$ cat src/rtl/frame_mem_arbiter_if.sv
// Bus bundle between the frame RAM arbiter, its two requesters and the RAM itself.
// The arbiter takes the slave view; the requester/RAM side takes the master view.
interface frame_mem_arbiter_if #(
  parameter int ADDR_WIDTH = 18,
  parameter int DATA_WIDTH = 8
);
  logic                  vga_req;
  logic [ADDR_WIDTH-1:0] vga_addr;
  logic [DATA_WIDTH-1:0] vga_rdata;
  logic                  vga_rvalid;
  logic                  vga_underrun;
  logic                  alg_req;
  logic                  alg_we;
  logic [ADDR_WIDTH-1:0] alg_addr;
  logic [DATA_WIDTH-1:0] alg_wdata;
  logic                  alg_gnt;
  logic [DATA_WIDTH-1:0] alg_rdata;
  logic                  alg_rvalid;
  logic                  alg_lock;
  logic                  lock_ack;
  logic                  addr_err;
  logic [15:0]           underrun_count;
  logic [ADDR_WIDTH-1:0] mem_addr;
  logic [DATA_WIDTH-1:0] mem_data;
  logic                  mem_wren;
  logic [DATA_WIDTH-1:0] mem_q;

  modport slave (
    input  vga_req, vga_addr, alg_req, alg_we, alg_addr, alg_wdata, alg_lock, mem_q,
    output vga_rdata, vga_rvalid, vga_underrun, alg_gnt, alg_rdata, alg_rvalid,
           lock_ack, addr_err, underrun_count, mem_addr, mem_data, mem_wren
  );

  modport master (
    output vga_req, vga_addr, alg_req, alg_we, alg_addr, alg_wdata, alg_lock, mem_q,
    input  vga_rdata, vga_rvalid, vga_underrun, alg_gnt, alg_rdata, alg_rvalid,
           lock_ack, addr_err, underrun_count, mem_addr, mem_data, mem_wren
  );
endinterface

$ cat src/rtl/frame_mem_arbiter.sv
// Single-port frame RAM arbiter: VGA scan-out vs algorithm port, with starvation
// guard, tagged read-return pipeline and an exclusive lock mode for zoom engines.
module frame_mem_arbiter #(
  parameter int ADDR_WIDTH   = 18,
  parameter int DATA_WIDTH   = 8,
  parameter int MEM_DEPTH    = 76800,
  parameter int READ_LATENCY = 2,
  parameter int STARVE_LIMIT = 15
) (
  input  logic              clock,
  input  logic              reset,
  frame_mem_arbiter_if.slave bus
);
  localparam int TAG_N = READ_LATENCY + 1;
  localparam int CNT_W = $clog2(STARVE_LIMIT + 1);
  localparam logic [ADDR_WIDTH-1:0] DEPTH_A = ADDR_WIDTH'(MEM_DEPTH);
  localparam logic [CNT_W-1:0]      LIMIT_C = CNT_W'(STARVE_LIMIT);

  typedef enum logic [1:0] {SHARED, DRAIN, LOCKED} state_t;

  state_t           state;
  logic [CNT_W-1:0] starve_cnt;
  logic [TAG_N-1:0] tag_vld_p, tag_vga_p, tag_oor_p;

  logic                  forced, vga_accept, vga_drop, alg_accept;
  logic                  vga_oor, alg_oor, acc_oor, vga_in_flight, enter_locked;
  logic                  ret_vga, ret_alg;
  logic [DATA_WIDTH-1:0] ret_data;

  function automatic logic [DATA_WIDTH-1:0] blank_oor(input logic oor,
                                                      input logic [DATA_WIDTH-1:0] q);
    return oor ? '0 : q;
  endfunction

  function automatic logic [15:0] sat_inc16(input logic [15:0] v);
    return (v == 16'hFFFF) ? v : v + 16'd1;
  endfunction

  // A VGA request that collides with a forced alg grant is lost; requests during
  // DRAIN/LOCKED are intentionally ignored and never counted as underruns.
  assign forced        = (state == SHARED) && (starve_cnt == LIMIT_C);
  assign bus.alg_gnt   = ~reset & ((state != SHARED) | forced | ~bus.vga_req);
  assign vga_accept    = (state == SHARED) & bus.vga_req & ~forced;
  assign vga_drop      = (state == SHARED) & bus.vga_req & forced;
  assign alg_accept    = bus.alg_req & bus.alg_gnt;
  assign vga_oor       = bus.vga_addr >= DEPTH_A;
  assign alg_oor       = bus.alg_addr >= DEPTH_A;
  assign acc_oor       = alg_accept ? alg_oor : vga_oor;
  assign vga_in_flight = |(tag_vld_p & tag_vga_p);
  assign enter_locked  = bus.alg_lock &
                         ((state == LOCKED) | ((state == DRAIN) & ~vga_in_flight));
  assign ret_vga       = tag_vld_p[TAG_N-1] & tag_vga_p[TAG_N-1];
  assign ret_alg       = tag_vld_p[TAG_N-1] & ~tag_vga_p[TAG_N-1];
  assign ret_data      = blank_oor(tag_oor_p[TAG_N-1], bus.mem_q);

  always_ff @(posedge clock) begin
    if (reset) begin
      state              <= SHARED;
      starve_cnt         <= '0;
      tag_vld_p          <= '0;
      tag_vga_p          <= '0;
      tag_oor_p          <= '0;
      bus.lock_ack       <= 1'b0;
      bus.vga_underrun   <= 1'b0;
      bus.underrun_count <= '0;
      bus.mem_addr       <= '0;
      bus.mem_data       <= '0;
      bus.mem_wren       <= 1'b0;
      bus.addr_err       <= 1'b0;
      bus.vga_rvalid     <= 1'b0;
      bus.vga_rdata      <= '0;
      bus.alg_rvalid     <= 1'b0;
      bus.alg_rdata      <= '0;
    end else begin
      case (state)
        SHARED:  if (bus.alg_lock) state <= DRAIN;
        DRAIN:   if (!bus.alg_lock) state <= SHARED;
                 else if (!vga_in_flight) state <= LOCKED;
        LOCKED:  if (!bus.alg_lock) state <= SHARED;
        default: state <= SHARED;
      endcase
      bus.lock_ack <= enter_locked;

      if (alg_accept || !bus.alg_req) starve_cnt <= '0;
      else if (starve_cnt != LIMIT_C) starve_cnt <= starve_cnt + CNT_W'(1);

      bus.vga_underrun <= vga_drop;
      if (vga_drop) bus.underrun_count <= sat_inc16(bus.underrun_count);

      // issue stage: RAM address/data/enable registered on the accept edge
      if (vga_accept) begin
        bus.mem_addr <= bus.vga_addr;
      end else if (alg_accept) begin
        bus.mem_addr <= bus.alg_addr;
        bus.mem_data <= bus.alg_wdata;
      end
      bus.mem_wren <= alg_accept & bus.alg_we & ~alg_oor;
      bus.addr_err <= (vga_accept | alg_accept) & acc_oor;

      tag_vld_p <= {tag_vld_p[TAG_N-2:0], vga_accept | (alg_accept & ~bus.alg_we)};
      tag_vga_p <= {tag_vga_p[TAG_N-2:0], vga_accept};
      tag_oor_p <= {tag_oor_p[TAG_N-2:0], acc_oor};

      // return stage: steer RAM output to the requester that issued the read
      bus.vga_rvalid <= ret_vga;
      bus.alg_rvalid <= ret_alg;
      if (ret_vga) bus.vga_rdata <= ret_data;
      else if (enter_locked) bus.vga_rdata <= '0;
      if (ret_alg) bus.alg_rdata <= ret_data;
    end
  end
endmodule

$ cat src/flat_wrapper.sv
// flat-port wrapper written by rule: the top's interface ports become plain ports
module frame_mem_arbiter_flat 
#(
  parameter int ADDR_WIDTH   = 18,
  parameter int DATA_WIDTH   = 8,
  parameter int MEM_DEPTH    = 76800,
  parameter int READ_LATENCY = 2,
  parameter int STARVE_LIMIT = 15
)
  (clock, reset, bus_vga_req, bus_vga_addr, bus_alg_req, bus_alg_we, bus_alg_addr, bus_alg_wdata, bus_alg_lock, bus_mem_q, bus_vga_rdata, bus_vga_rvalid, bus_vga_underrun, bus_alg_gnt, bus_alg_rdata, bus_alg_rvalid, bus_lock_ack, bus_addr_err, bus_underrun_count, bus_mem_addr, bus_mem_data, bus_mem_wren);
  frame_mem_arbiter_if #(.ADDR_WIDTH(ADDR_WIDTH), .DATA_WIDTH(DATA_WIDTH)) bus_i ();
  input  logic clock;
  input  logic reset;
  input wire logic [$bits(bus_i.vga_req)-1:0] bus_vga_req;
  input wire logic [$bits(bus_i.vga_addr)-1:0] bus_vga_addr;
  input wire logic [$bits(bus_i.alg_req)-1:0] bus_alg_req;
  input wire logic [$bits(bus_i.alg_we)-1:0] bus_alg_we;
  input wire logic [$bits(bus_i.alg_addr)-1:0] bus_alg_addr;
  input wire logic [$bits(bus_i.alg_wdata)-1:0] bus_alg_wdata;
  input wire logic [$bits(bus_i.alg_lock)-1:0] bus_alg_lock;
  input wire logic [$bits(bus_i.mem_q)-1:0] bus_mem_q;
  output wire logic [$bits(bus_i.vga_rdata)-1:0] bus_vga_rdata;
  output wire logic [$bits(bus_i.vga_rvalid)-1:0] bus_vga_rvalid;
  output wire logic [$bits(bus_i.vga_underrun)-1:0] bus_vga_underrun;
  output wire logic [$bits(bus_i.alg_gnt)-1:0] bus_alg_gnt;
  output wire logic [$bits(bus_i.alg_rdata)-1:0] bus_alg_rdata;
  output wire logic [$bits(bus_i.alg_rvalid)-1:0] bus_alg_rvalid;
  output wire logic [$bits(bus_i.lock_ack)-1:0] bus_lock_ack;
  output wire logic [$bits(bus_i.addr_err)-1:0] bus_addr_err;
  output wire logic [$bits(bus_i.underrun_count)-1:0] bus_underrun_count;
  output wire logic [$bits(bus_i.mem_addr)-1:0] bus_mem_addr;
  output wire logic [$bits(bus_i.mem_data)-1:0] bus_mem_data;
  output wire logic [$bits(bus_i.mem_wren)-1:0] bus_mem_wren;
  assign bus_i.vga_req = bus_vga_req;
  assign bus_i.vga_addr = bus_vga_addr;
  assign bus_i.alg_req = bus_alg_req;
  assign bus_i.alg_we = bus_alg_we;
  assign bus_i.alg_addr = bus_alg_addr;
  assign bus_i.alg_wdata = bus_alg_wdata;
  assign bus_i.alg_lock = bus_alg_lock;
  assign bus_i.mem_q = bus_mem_q;
  assign bus_vga_rdata = bus_i.vga_rdata;
  assign bus_vga_rvalid = bus_i.vga_rvalid;
  assign bus_vga_underrun = bus_i.vga_underrun;
  assign bus_alg_gnt = bus_i.alg_gnt;
  assign bus_alg_rdata = bus_i.alg_rdata;
  assign bus_alg_rvalid = bus_i.alg_rvalid;
  assign bus_lock_ack = bus_i.lock_ack;
  assign bus_addr_err = bus_i.addr_err;
  assign bus_underrun_count = bus_i.underrun_count;
  assign bus_mem_addr = bus_i.mem_addr;
  assign bus_mem_data = bus_i.mem_data;
  assign bus_mem_wren = bus_i.mem_wren;
  frame_mem_arbiter #(.ADDR_WIDTH(ADDR_WIDTH), .DATA_WIDTH(DATA_WIDTH), .MEM_DEPTH(MEM_DEPTH), .READ_LATENCY(READ_LATENCY), .STARVE_LIMIT(STARVE_LIMIT)) u_core (.clock(clock), .reset(reset), .bus(bus_i));
endmodule
$ cat config.mk
export PLATFORM = ihp-sg13g2
export DESIGN_NAME = frame_mem_arbiter_flat
export DESIGN_NICKNAME = d
export VERILOG_FILES = /design/src/rtl/frame_mem_arbiter_if.sv /design/src/rtl/frame_mem_arbiter.sv /design/src/flat_wrapper.sv
export SDC_FILE = /design/constraint.sdc
export NUM_CORES = 1
export LEC_CHECK = 0
export ABC_AREA = 1
export BUFFER_PORTS_ARGS = -buffer_cell sg13g2_buf_2
export CAP_MARGIN = 25
export CORE_ASPECT_RATIO = 0.5
export CORE_MARGIN = 35
export CORE_UTILIZATION = 50
export DETAILED_ROUTE_END_ITERATION = 12
export PLACE_DENSITY_LB_ADDON = 0.15
export SLEW_MARGIN = 0
export SYNTH_ARGS = -nofsm -noshare
export SYNTH_HDL_FRONTEND = slang
export SYNTH_SLANG_ARGS = --single-unit
$ cat constraint.sdc
create_clock -name clock -period 3.65 [get_ports clock]
set_input_delay 0.5475 -clock clock [delete_from_list [all_inputs] [get_ports clock]]
set_output_delay 0.5475 -clock clock [all_outputs]
set_load 0.03 [all_outputs]
==> results by group, run 1 <==
Placed design
  • Final HPWL DP: 12.9 mm
  • Port buffer count: 122
  • Setup WS pre-CTS: 1600 ps
  • Placed instance count: 599
  • GPL Wtd Cong: 0.566
  • Cell Area, Placed: 8310 um2

Worst setup path
  • CP startpoint kind: register
  • Required time worst endpoint: 3100 ps
  • Max stage delay cell, worst path: dfrbpq_1
  • Worst EP arrival: 1600 ps
  • Crit-path max cell delay: 200 ps
  • Crit-path leading delay family: buffers and inverters
  • Reg2reg setup slack: 1550 ps
  • CP endpoint kind: output port
  • WS Path Type: register to output port
  • Cell Chain, Critical Path: nand2_1 -> nor2_1 -> inv_1 -> nor2_1 -> inv_1 -> nand2_1 -> buf_1 -> inv_1 -> buf_1 -> nor2_1 -> buf_2
  • Max FO, Critical Path: 8
  • Bufs and invs on worst path: 6

Synthesis
  • Syn Area/Cell: 17.0 um2
  • #FFs+latches synth: 79
  • Cell accounting for the most synthesized area: dfrbpq_1
  • Largest family of logic cells by synthesized area: simple AND/OR/NAND/NOR gates
  • Most frequent cells after synthesis: 79 x dfrbpq_1, 50 x o21ai_1, 37 x nand2_1, 36 x inv_1, 34 x a21oi_1
  • Synthesized area: 6620 um2
  • Post-synth cell types: 26
  • Sequential-to-total area share from yosys stat: 58.5%
  • Top_reg_cell synth: dfrbpq_1
  • Mux contribution to synthesized area: 0%
  • Most frequent cell after synthesis: dfrbpq_1
  • Synth top area share: 58.5%
  • Simple-Gate Fraction of Synth Area: 20.3%
  • Yosys warns: 1
  • Mapped Cells: 390
  • Compound-Gate Fraction of Synth Area: 13.6%
  • Post-synthesis xor/xnor area fraction: 1.53%
  • Area contributors post-synth: dfrbpq_1 58%, o21ai_1 6.9%, a21oi_1 4.7%

GRT
  • Initial antenna violation count: 0
  • Total grt overflow: 0
  • Pin count of the biggest net entering global routing: 17
  • GR Util All Layers: 5.81%
  • First-pass GRT wire length: 22.7 mm
  • Vias in the first global route: 3215

Final layout
  • Final net count: 676
  • P&R area growth vs syn: 36.9%
  • Post-layout util: 73.9%
  • Antenna diodes: 0
  • Filler cells: 573
  • Finished Cell Area: 9060 um2
  • Non-filler cells, final: 617
  • Share of cells above drive strength 1: 26.1%

STA
  • Final setup TNS: 0 ps
  • Final Cycle Share: 58.9%
  • Crit path time final: 2150 ps
  • Worst slew pin tran: 237 ps
  • Final worst slack: 1500 ps
  • Count of final hold-check violations: 0
  • Fmax: 465 MHz
  • RSZ-0062 raised after global routing: no
  • Skew final: 3.05 ps
  • Worst slew margin: 90.5%
  • Setup Viol. Count Final: 0
  • Max-fanout violation count: 1
  • Slew Limit Fails: 0

Clock network
  • Clock Sinks: 79
  • Clock Latency Late Sink: 290 ps
  • Htree depth: 4
  • Clk root buf: buf_8
  • Setup bufs post-CTS: 0
  • Clk pin slew, worst setup/hold paths: 30 ps
  • CTS tree: built
  • Post-CTS Hold Buffers: 0
  • Inserted Clock Buffers: 17
  • Number of cells upsized or downsized after cts: 0
  • Deepest clock path buffer count: 2

Drt
  • WL/cell: 25.6 um
  • Wl on Metal2: 8.61 mm
  • Metal3 wire length: 6.92 mm
  • Pre-antenna DRT Iters: 4
  • Post-Route WL: 15.8 mm
  • DR iter-0 viols: 174
  • Via density per instance: 5.08
  • Vias post-DR: 3137
  • DRC viols: 0
  • Top Layer Used: Metal4
  • Routed wl Metal4: 255 um
  • Routed Antenna Nets: 0

Run status
  • Status: finished with violations
  • Failing checks: max-fanout violations

Floorplanning
  • Die width: 233 um
  • # rows: 20
  • Well Taps: 0
  • Initial core utilization: 54.0%
  • Die H: 151 um
  • Core Region: 12300 um2
  • Die Area: 35200 um2
  • Top-level I/O count: 123

Worst hold path
  • Hold WC Path Type: register to register

Power and ir drop
  • Worst IR Drop VDD: 2.79 mV
  • Pleak: 259 nW
  • Power per cell area: 254 nW/um2

Run
  • MaxCap Viol Count: 0
cell type report:
type | count | area, um2 | share of cell area (%)
repair buffers | 149 | 1300 | 14.4
inverters | 38 | 210 | 2.32
clock inverters | 1 | 5.44 | 0.0601
tie cells | 79 | 573 | 6.33
clock buffers | 17 | 749 | 8.27
multi-input cells | 254 | 2350 | 25.9
flip-flops and latches | 79 | 3870 | 42.7
metrics by stage:
step | power [mW] | hold WS [ps]
2_1_floorplan | 1.32 | 246
3_3_place_gp | 1.39 | 249
3_5_place_dp | 1.39 | 248
4_1_cts | 2.32 | 251
5_1_grt | 2.37 | 247
6_report | 2.30 | 253
sequential cells by signal, summed over array words and instances (netlist names):
signal	cells
u_core.bus.mem_addr	18
u_core.bus.underrun_count	16
u_core.bus.alg_rdata	8
u_core.bus.mem_data	8
u_core.bus.vga_rdata	8
u_core.starve_cnt	4
u_core.tag_oor_p	3
u_core.tag_vga_p	3
u_core.tag_vld_p	3
u_core.state	2
u_core.bus.addr_err	1
u_core.bus.alg_rvalid	1
u_core.bus.lock_ack	1
u_core.bus.mem_wren	1
u_core.bus.vga_rvalid	1
u_core.bus.vga_underrun	1
worst paths after layout:
path                                 from                      endpoint  depth (start not counted)
max                  u_core.starve_cnt[0]                   bus_alg_gnt                         11
min                   u_core.tag_oor_p[1]           u_core.tag_oor_p[2]                          1
max reg2reg  u_core.bus.underrun_count[0]  u_core.bus.underrun_count[3]                         13
min reg2reg           u_core.tag_oor_p[1]           u_core.tag_oor_p[2]                          1
layer usage:
metal	track usage (%)	vias up
Metal5	0	-
Metal1	-	1739
Metal4	0	0
Metal2	14.1	1335
Metal3	9.57	63
cell usage in the layout, fill, tap and decap left out:
master and instances:
nand3_1 32, o21ai_1 50, and2_1 4, and3_1 3, a22oi_1 1, nor3_1 2, dfrbpq_1 79, nand4_1 2
inv_2 2, nor3_2 3, buf_16 16, buf_2 122, buf_1 27, inv_1 37, a221oi_1 9, nor2b_1 18
tiehi 79, nand2_2 8, xnor2_1 6, xor2_1 1, nand2_1 37, nand2b_1 12, nor2_1 23, nor2_2 9
a21oi_1 34, buf_8 1
kinds of logic after synthesis:
logic type / count (synthesis)
xor gates and xnor gates: 7
other: 1
AOI/OAI and AO/OA: 94
buffers and inverters: 56
DFF: 79
and+or+nand+nor: 153
where the power goes:
| group | total (mW) | internal (mW) | switching [mW] |
|---|---|---|---|
| Clock | 0.925 | 0.655 | 0.269 |
| Sequential | 1.23 | 1.22 | 0.0109 |
| Combinational | 0.154 | 0.0573 | 0.0971 |
Note: power is estimated with default switching activity, not from simulation.
==> run 2: changes to the inputs <==
- CORE_UTILIZATION: 50 -> 47
- clock period: 3.65 -> 1.7 ns (I/O delays scaled with it)
==> run 2 against run 1 <==
Against the previous run:
- the flow still finishes with violations (max-fanout violations)
- die area up 3.9%
- sequential power rose by 110%
- clock power grew 110%
- highest routed layer unchanged
- combinational power increased by 120%
- critical path depth is 1 lower
- critical endpoint unchanged
- clock skew up 2.6 ps
- core utilization is 4.9 points lower
==> results by group, run 2 (same netlist as run 1, synthesis figures left out) <==
Final layout
  • Largest regs: u_core.bus.mem_addr (18), u_core.bus.underrun_count (16)
  • Most frequent cells in the layout: 124 x buf_2, 79 x dfrbpq_1, 79 x tiehi
  • Share of cells above drive strength 1: 26.4%
  • Biggest register: u_core.bus.mem_addr
  • Filler cells: 648
  • Post-layout util: 69.0%
  • Most common cell after layout, fill and taps aside: buf_2
  • Max reg flops: 18
  • Non-filler cells, final: 629
  • Final net count: 688
  • P&R area growth vs syn: 38.5%
  • Antenna diodes: 0
  • Finished Cell Area: 9170 um2

STA
  • Fmax: 628 MHz
  • Max-fanout violation count: 1
  • Skew final: 5.67 ps
  • Final setup TNS: 0 ps
  • Count of final hold-check violations: 0
  • RSZ-0062 raised after global routing: yes
  • Crit path time final: 1590 ps
  • Final Cycle Share: 93.7%
  • Worst slew pin tran: 227 ps
  • Worst slew margin: 90.9%
  • Slew Limit Fails: 0
  • Setup Viol. Count Final: 0

Floorplanning
  • Core Region: 13300 um2
  • Initial core utilization: 49.8%
  • Die H: 154 um
  • # rows: 21
  • Die width: 238 um
  • Die Area: 36600 um2
  • Top-level I/O count: 123
  • Well Taps: 0

Worst hold path
  • Hold WC Path Type: input pin to register
  • Hold path depth: 2

Drt
  • Vias post-DR: 3125
  • Via density per instance: 4.97
  • Post-Route WL: 15.6 mm
  • Pre-antenna DRT Iters: 4
  • Routed Antenna Nets: 0
  • DR iter-0 viols: 151
  • WL/cell: 24.7 um
  • DRC viols: 0
  • Wl on Metal2: 8.82 mm
  • Metal3 wire length: 6.56 mm
  • Routed wl Metal4: 172 um

Worst setup path
  • Required time worst endpoint: 1440 ps
  • CP endpoint kind: output port
  • CP startpoint kind: register
  • R2R depth: 12
  • Max FO, Critical Path: 8
  • Worst EP arrival: 1340 ps
  • WS Path Type: register to output port

Placed design
  • Cell Area, Placed: 8390 um2
  • Final HPWL DP: 13.0 mm
  • Port buffer count: 122
  • GPL Wtd Cong: 0.563
  • Placed instance count: 609

GRT
  • Vias in the first global route: 3332
  • Pin count of the biggest net entering global routing: 17
  • GR Util All Layers: 5.64%
  • Total grt overflow: 0
  • First-pass GRT wire length: 22.9 mm
  • Initial antenna violation count: 0

Clock network
  • Clock Sinks: 79
  • Inserted Clock Buffers: 17
  • Clock Latency Late Sink: 290 ps
  • Htree depth: 4
  • Clk pin slew, worst setup/hold paths: 30 ps
  • Deepest clock path buffer count: 2
  • CTS tree: built
  • Clk root buf: buf_8

Power and ir drop
  • Power per cell area: 539 nW/um2
  • Worst IR Drop VDD: 11.1 mV
  • Pwr Total: 4.95 mW
  • Pleak: 316 nW

Run status
  • Failing checks: max-fanout violations
  • Status: finished with violations

Run
  • MaxCap Viol Count: 0
[run 2: worst paths after layout]
path,startpoint,to,slack (ps)
max,u_core.starve_cnt[0],bus_alg_gnt,110
min,bus_alg_we,u_core.tag_vld_p[0],110
max reg2reg,u_core.bus.underrun_count[3],u_core.bus.underrun_count[7],170
min reg2reg,u_core.tag_oor_p[1],u_core.tag_oor_p[2],260
[run 2: area by class of cell]
class / instances / area, um2 / share of cell area [%]
multi-input cells: 254 / 2360 / 25.7
clock buffers: 17 / 749 / 8.17
inverters: 38 / 210 / 2.29
flip-flops and latches: 79 / 3870 / 42.2
tie cells: 79 / 573 / 6.25
clock inverters: 1 / 5.44 / 0.0593
repair buffers: 161 / 1410 / 15.4
[run 2: metal layers]
metal	GRT usage (%)	vias to the layer above	share of wire, %
Metal4	0	0	1.1
Metal5	0	-	0
Metal1	-	1760	-
Metal3	8.91	37	42
Metal2	14.2	1328	57
[run 2: worst max-delay path, stage by stage, from the launching register on]
cell      delay [ps]
dfrbpq_1         200
nand2_1           80
nor2_1            70
inv_1             50
nor2_1            80
inv_1             90
nand2_2           70
inv_1             50
buf_2            110
nor2_1            90
buf_2            150
[run 2: timing repair]
action	CTS	global route
hold buffers	0	0
endpoints found under the hold margin	0	0
setup endpoints to repair	0	18
setup buffers	0	2
resized for setup	0	3
[run 2: metrics by stage]
step	setup slack, ps	hold slack [ps]
after detailed placement	75.4	256
after global placement	171	249
after CTS	2.15	105
after floorplan	109	246
after global routing	-94.7	107
final	108	114
[run 2: power by group]
part,total [mW],switching [mW],internal (mW)
clock network,1.98,0.576,1.41
registers,2.63,0.0233,2.61
logic,0.333,0.208,0.125
==> run 3: changes to the inputs <==
==> constraint.sdc (replaced) <==
create_clock -name clock -period 1.7 [get_ports clock]
set_input_delay 0.085 -clock clock [delete_from_list [all_inputs] [get_ports clock]]
set_output_delay 0.085 -clock clock [all_outputs]
set_load 0.03 [all_outputs]
==> run 3 against run 2 <==
Against the previous run:
- the run still ends with max-fanout violations unresolved
- critical endpoint is now u_core.bus.underrun_count[2]
- cell area grew 4.4%
- critical path depth grew 2
- count of clock-buffer cells in the layout is the same
- hold slack lost 92 ps
- first-iteration DRC count shrank 7.9%
- combinational power grew 12%
==> results by group, run 3 (same netlist as run 1, synthesis figures left out) <==
Final layout
  • Most common cell after layout, fill and taps aside: buf_2
  • Most frequent cells in the layout: 124 x buf_2, 79 x tiehi, 76 x dfrbpq_1
  • Antenna diodes: 0
  • Filler cells: 622
  • Post-layout util: 72.0%
  • Biggest register: u_core.bus.mem_addr
  • Finished Cell Area: 9570 um2
  • Max reg flops: 18
  • P&R area growth vs syn: 44.6%
  • Largest regs: u_core.bus.mem_addr (18), u_core.bus.underrun_count (16)
  • Share of cells above drive strength 1: 25.8%
  • Final net count: 713

Floorplanning
  • # rows: 21
  • Die H: 154 um
  • Top-level I/O count: 123
  • Die width: 238 um
  • Core Region: 13300 um2
  • Die Area: 36600 um2
  • Initial core utilization: 49.8%
  • Well Taps: 0

Clock network
  • CTS tree: built
  • Clock Sinks: 79
  • Clock Latency Late Sink: 300 ps
  • Clk root buf: buf_8
  • Inserted Clock Buffers: 17
  • Htree depth: 4
  • Deepest clock path buffer count: 2
  • Clk pin slew, worst setup/hold paths: 30 ps

Placed design
  • Final HPWL DP: 13.0 mm
  • GPL Wtd Cong: 0.562
  • Port buffer count: 122
  • Cell Area, Placed: 8370 um2

GRT
  • Total grt overflow: 0
  • Initial antenna violation count: 0
  • GR Util All Layers: 5.76%
  • Pin count of the biggest net entering global routing: 17
  • Vias in the first global route: 3353
  • First-pass GRT wire length: 23.5 mm

Run
  • MaxCap Viol Count: 0

Drt
  • Vias post-DR: 3269
  • Post-Route WL: 16.1 mm
  • WL/cell: 24.6 um
  • Pre-antenna DRT Iters: 4
  • Routed Antenna Nets: 0
  • Via density per instance: 5.00
  • DR iter-0 viols: 139
  • DRC viols: 0

STA
  • Crit path time final: 1620 ps
  • Worst slew pin tran: 215 ps
  • Slew Limit Fails: 0
  • Max-fanout violation count: 1
  • Worst slew margin: 91.4%
  • Count of final hold-check violations: 0
  • Setup Viol. Count Final: 0
  • Skew final: 6.79 ps
  • Final Cycle Share: 95.1%
  • Fmax: 618 MHz
  • RSZ-0062 raised after global routing: yes

Run status
  • Failing checks: max-fanout violations
  • Status: finished with violations

Power and ir drop
  • Worst IR Drop VDD: 5.67 mV
  • Power per cell area: 522 nW/um2
  • Pleak: 300 nW

Worst setup path
  • Max FO, Critical Path: 4
  • Required time worst endpoint: 1880 ps
  • CP startpoint kind: register
  • Worst EP arrival: 1800 ps
  • CP endpoint kind: register
  • WS Path Type: register to register

Worst hold path
  • Hold WC Path Type: input pin to register
## run 3: cell count changes in the layout (fill, tap and decap cells not counted), sizes merged
cell / previous run / this run
dlygate4sd3: 0 / 24
buf: 178 / 179
## run 3: worst max-delay path: stages (launching register included)
cell	delay [ps]
dfrbpq_2	210
nand2_2	60
nor3_2	90
nand4_1	170
nor3_2	140
nand4_1	170
nor3_2	150
nand3_1	160
buf_1	100
buf_1	100
nand3_1	60
nand2_2	50
nor2_2	40
## run 3: area by class of cell
cell class,count,area (um2),area share (%)
tie cells,79,573,5.99
clock inverters,1,5.44,0.0569
multi-input cells,254,2360,24.6
repair buffers,186,1800,18.8
clock buffers,17,749,7.83
inverters,38,216,2.26
flip-flops and latches,79,3880,40.5
## run 3: worst paths after layout
check	startpoint	endpoint	slack (ps)	cells past startpoint
max	u_core.bus.underrun_count[1]	u_core.bus.underrun_count[2]	80	12
max reg2reg	u_core.bus.underrun_count[1]	u_core.bus.underrun_count[2]	80	12
min reg2reg	u_core.tag_oor_p[1]	u_core.tag_oor_p[2]	260	1
min	bus_alg_addr[16]	u_core.bus.mem_addr[16]	20	3
## run 3: timing repair
item / CTS / global route
endpoints found under the hold margin: 31 / 0
endpoints found under the setup margin: 4 / 21
pin swaps: 0 / 4
hold buffers: 24 / 0
setup buffers: 0 / 6
resized for setup: 1 / 9
## run 3: power breakdown
part / internal, mW / switching [mW]
clock network: 1.41 / 0.585
registers: 2.61 / 0.0240
logic: 0.157 / 0.216
total: 4.17 / 0.826
## run 3: per-stage QoR
| step | power (mW) | setup WS, ps | TNS (ps) | cells | hold WS [ps] |
|---|---|---|---|---|---|
| 2_1_floorplan | 2.84 | 109 | 0 | 468 | 166 |
| 3_3_place_gp | 2.98 | 134 | 0 | 607 | 243 |
| 4_1_cts | 5.03 | 22.0 | 0 | 649 | 0.728 |
| 3_5_place_dp | 2.99 | -0.506 | -0.887 | 607 | 249 |
| 5_1_grt | 5.13 | -42.6 | -197 | 654 | 6.67 |
| 6_report | 5.00 | 83.1 | 0 | 654 | 22.7 |
## run 3: routing by layer
| metal | track usage, % | routed length [um] | vias up |
|---|---|---|---|
| Metal3 | 8.93 | 6770 | 36 |
| Metal4 | 0 | 100 | 0 |
| Metal1 | - | - | 1811 |
| Metal2 | 14.8 | 9220 | 1422 |
| Metal5 | 0 | 0 | - |
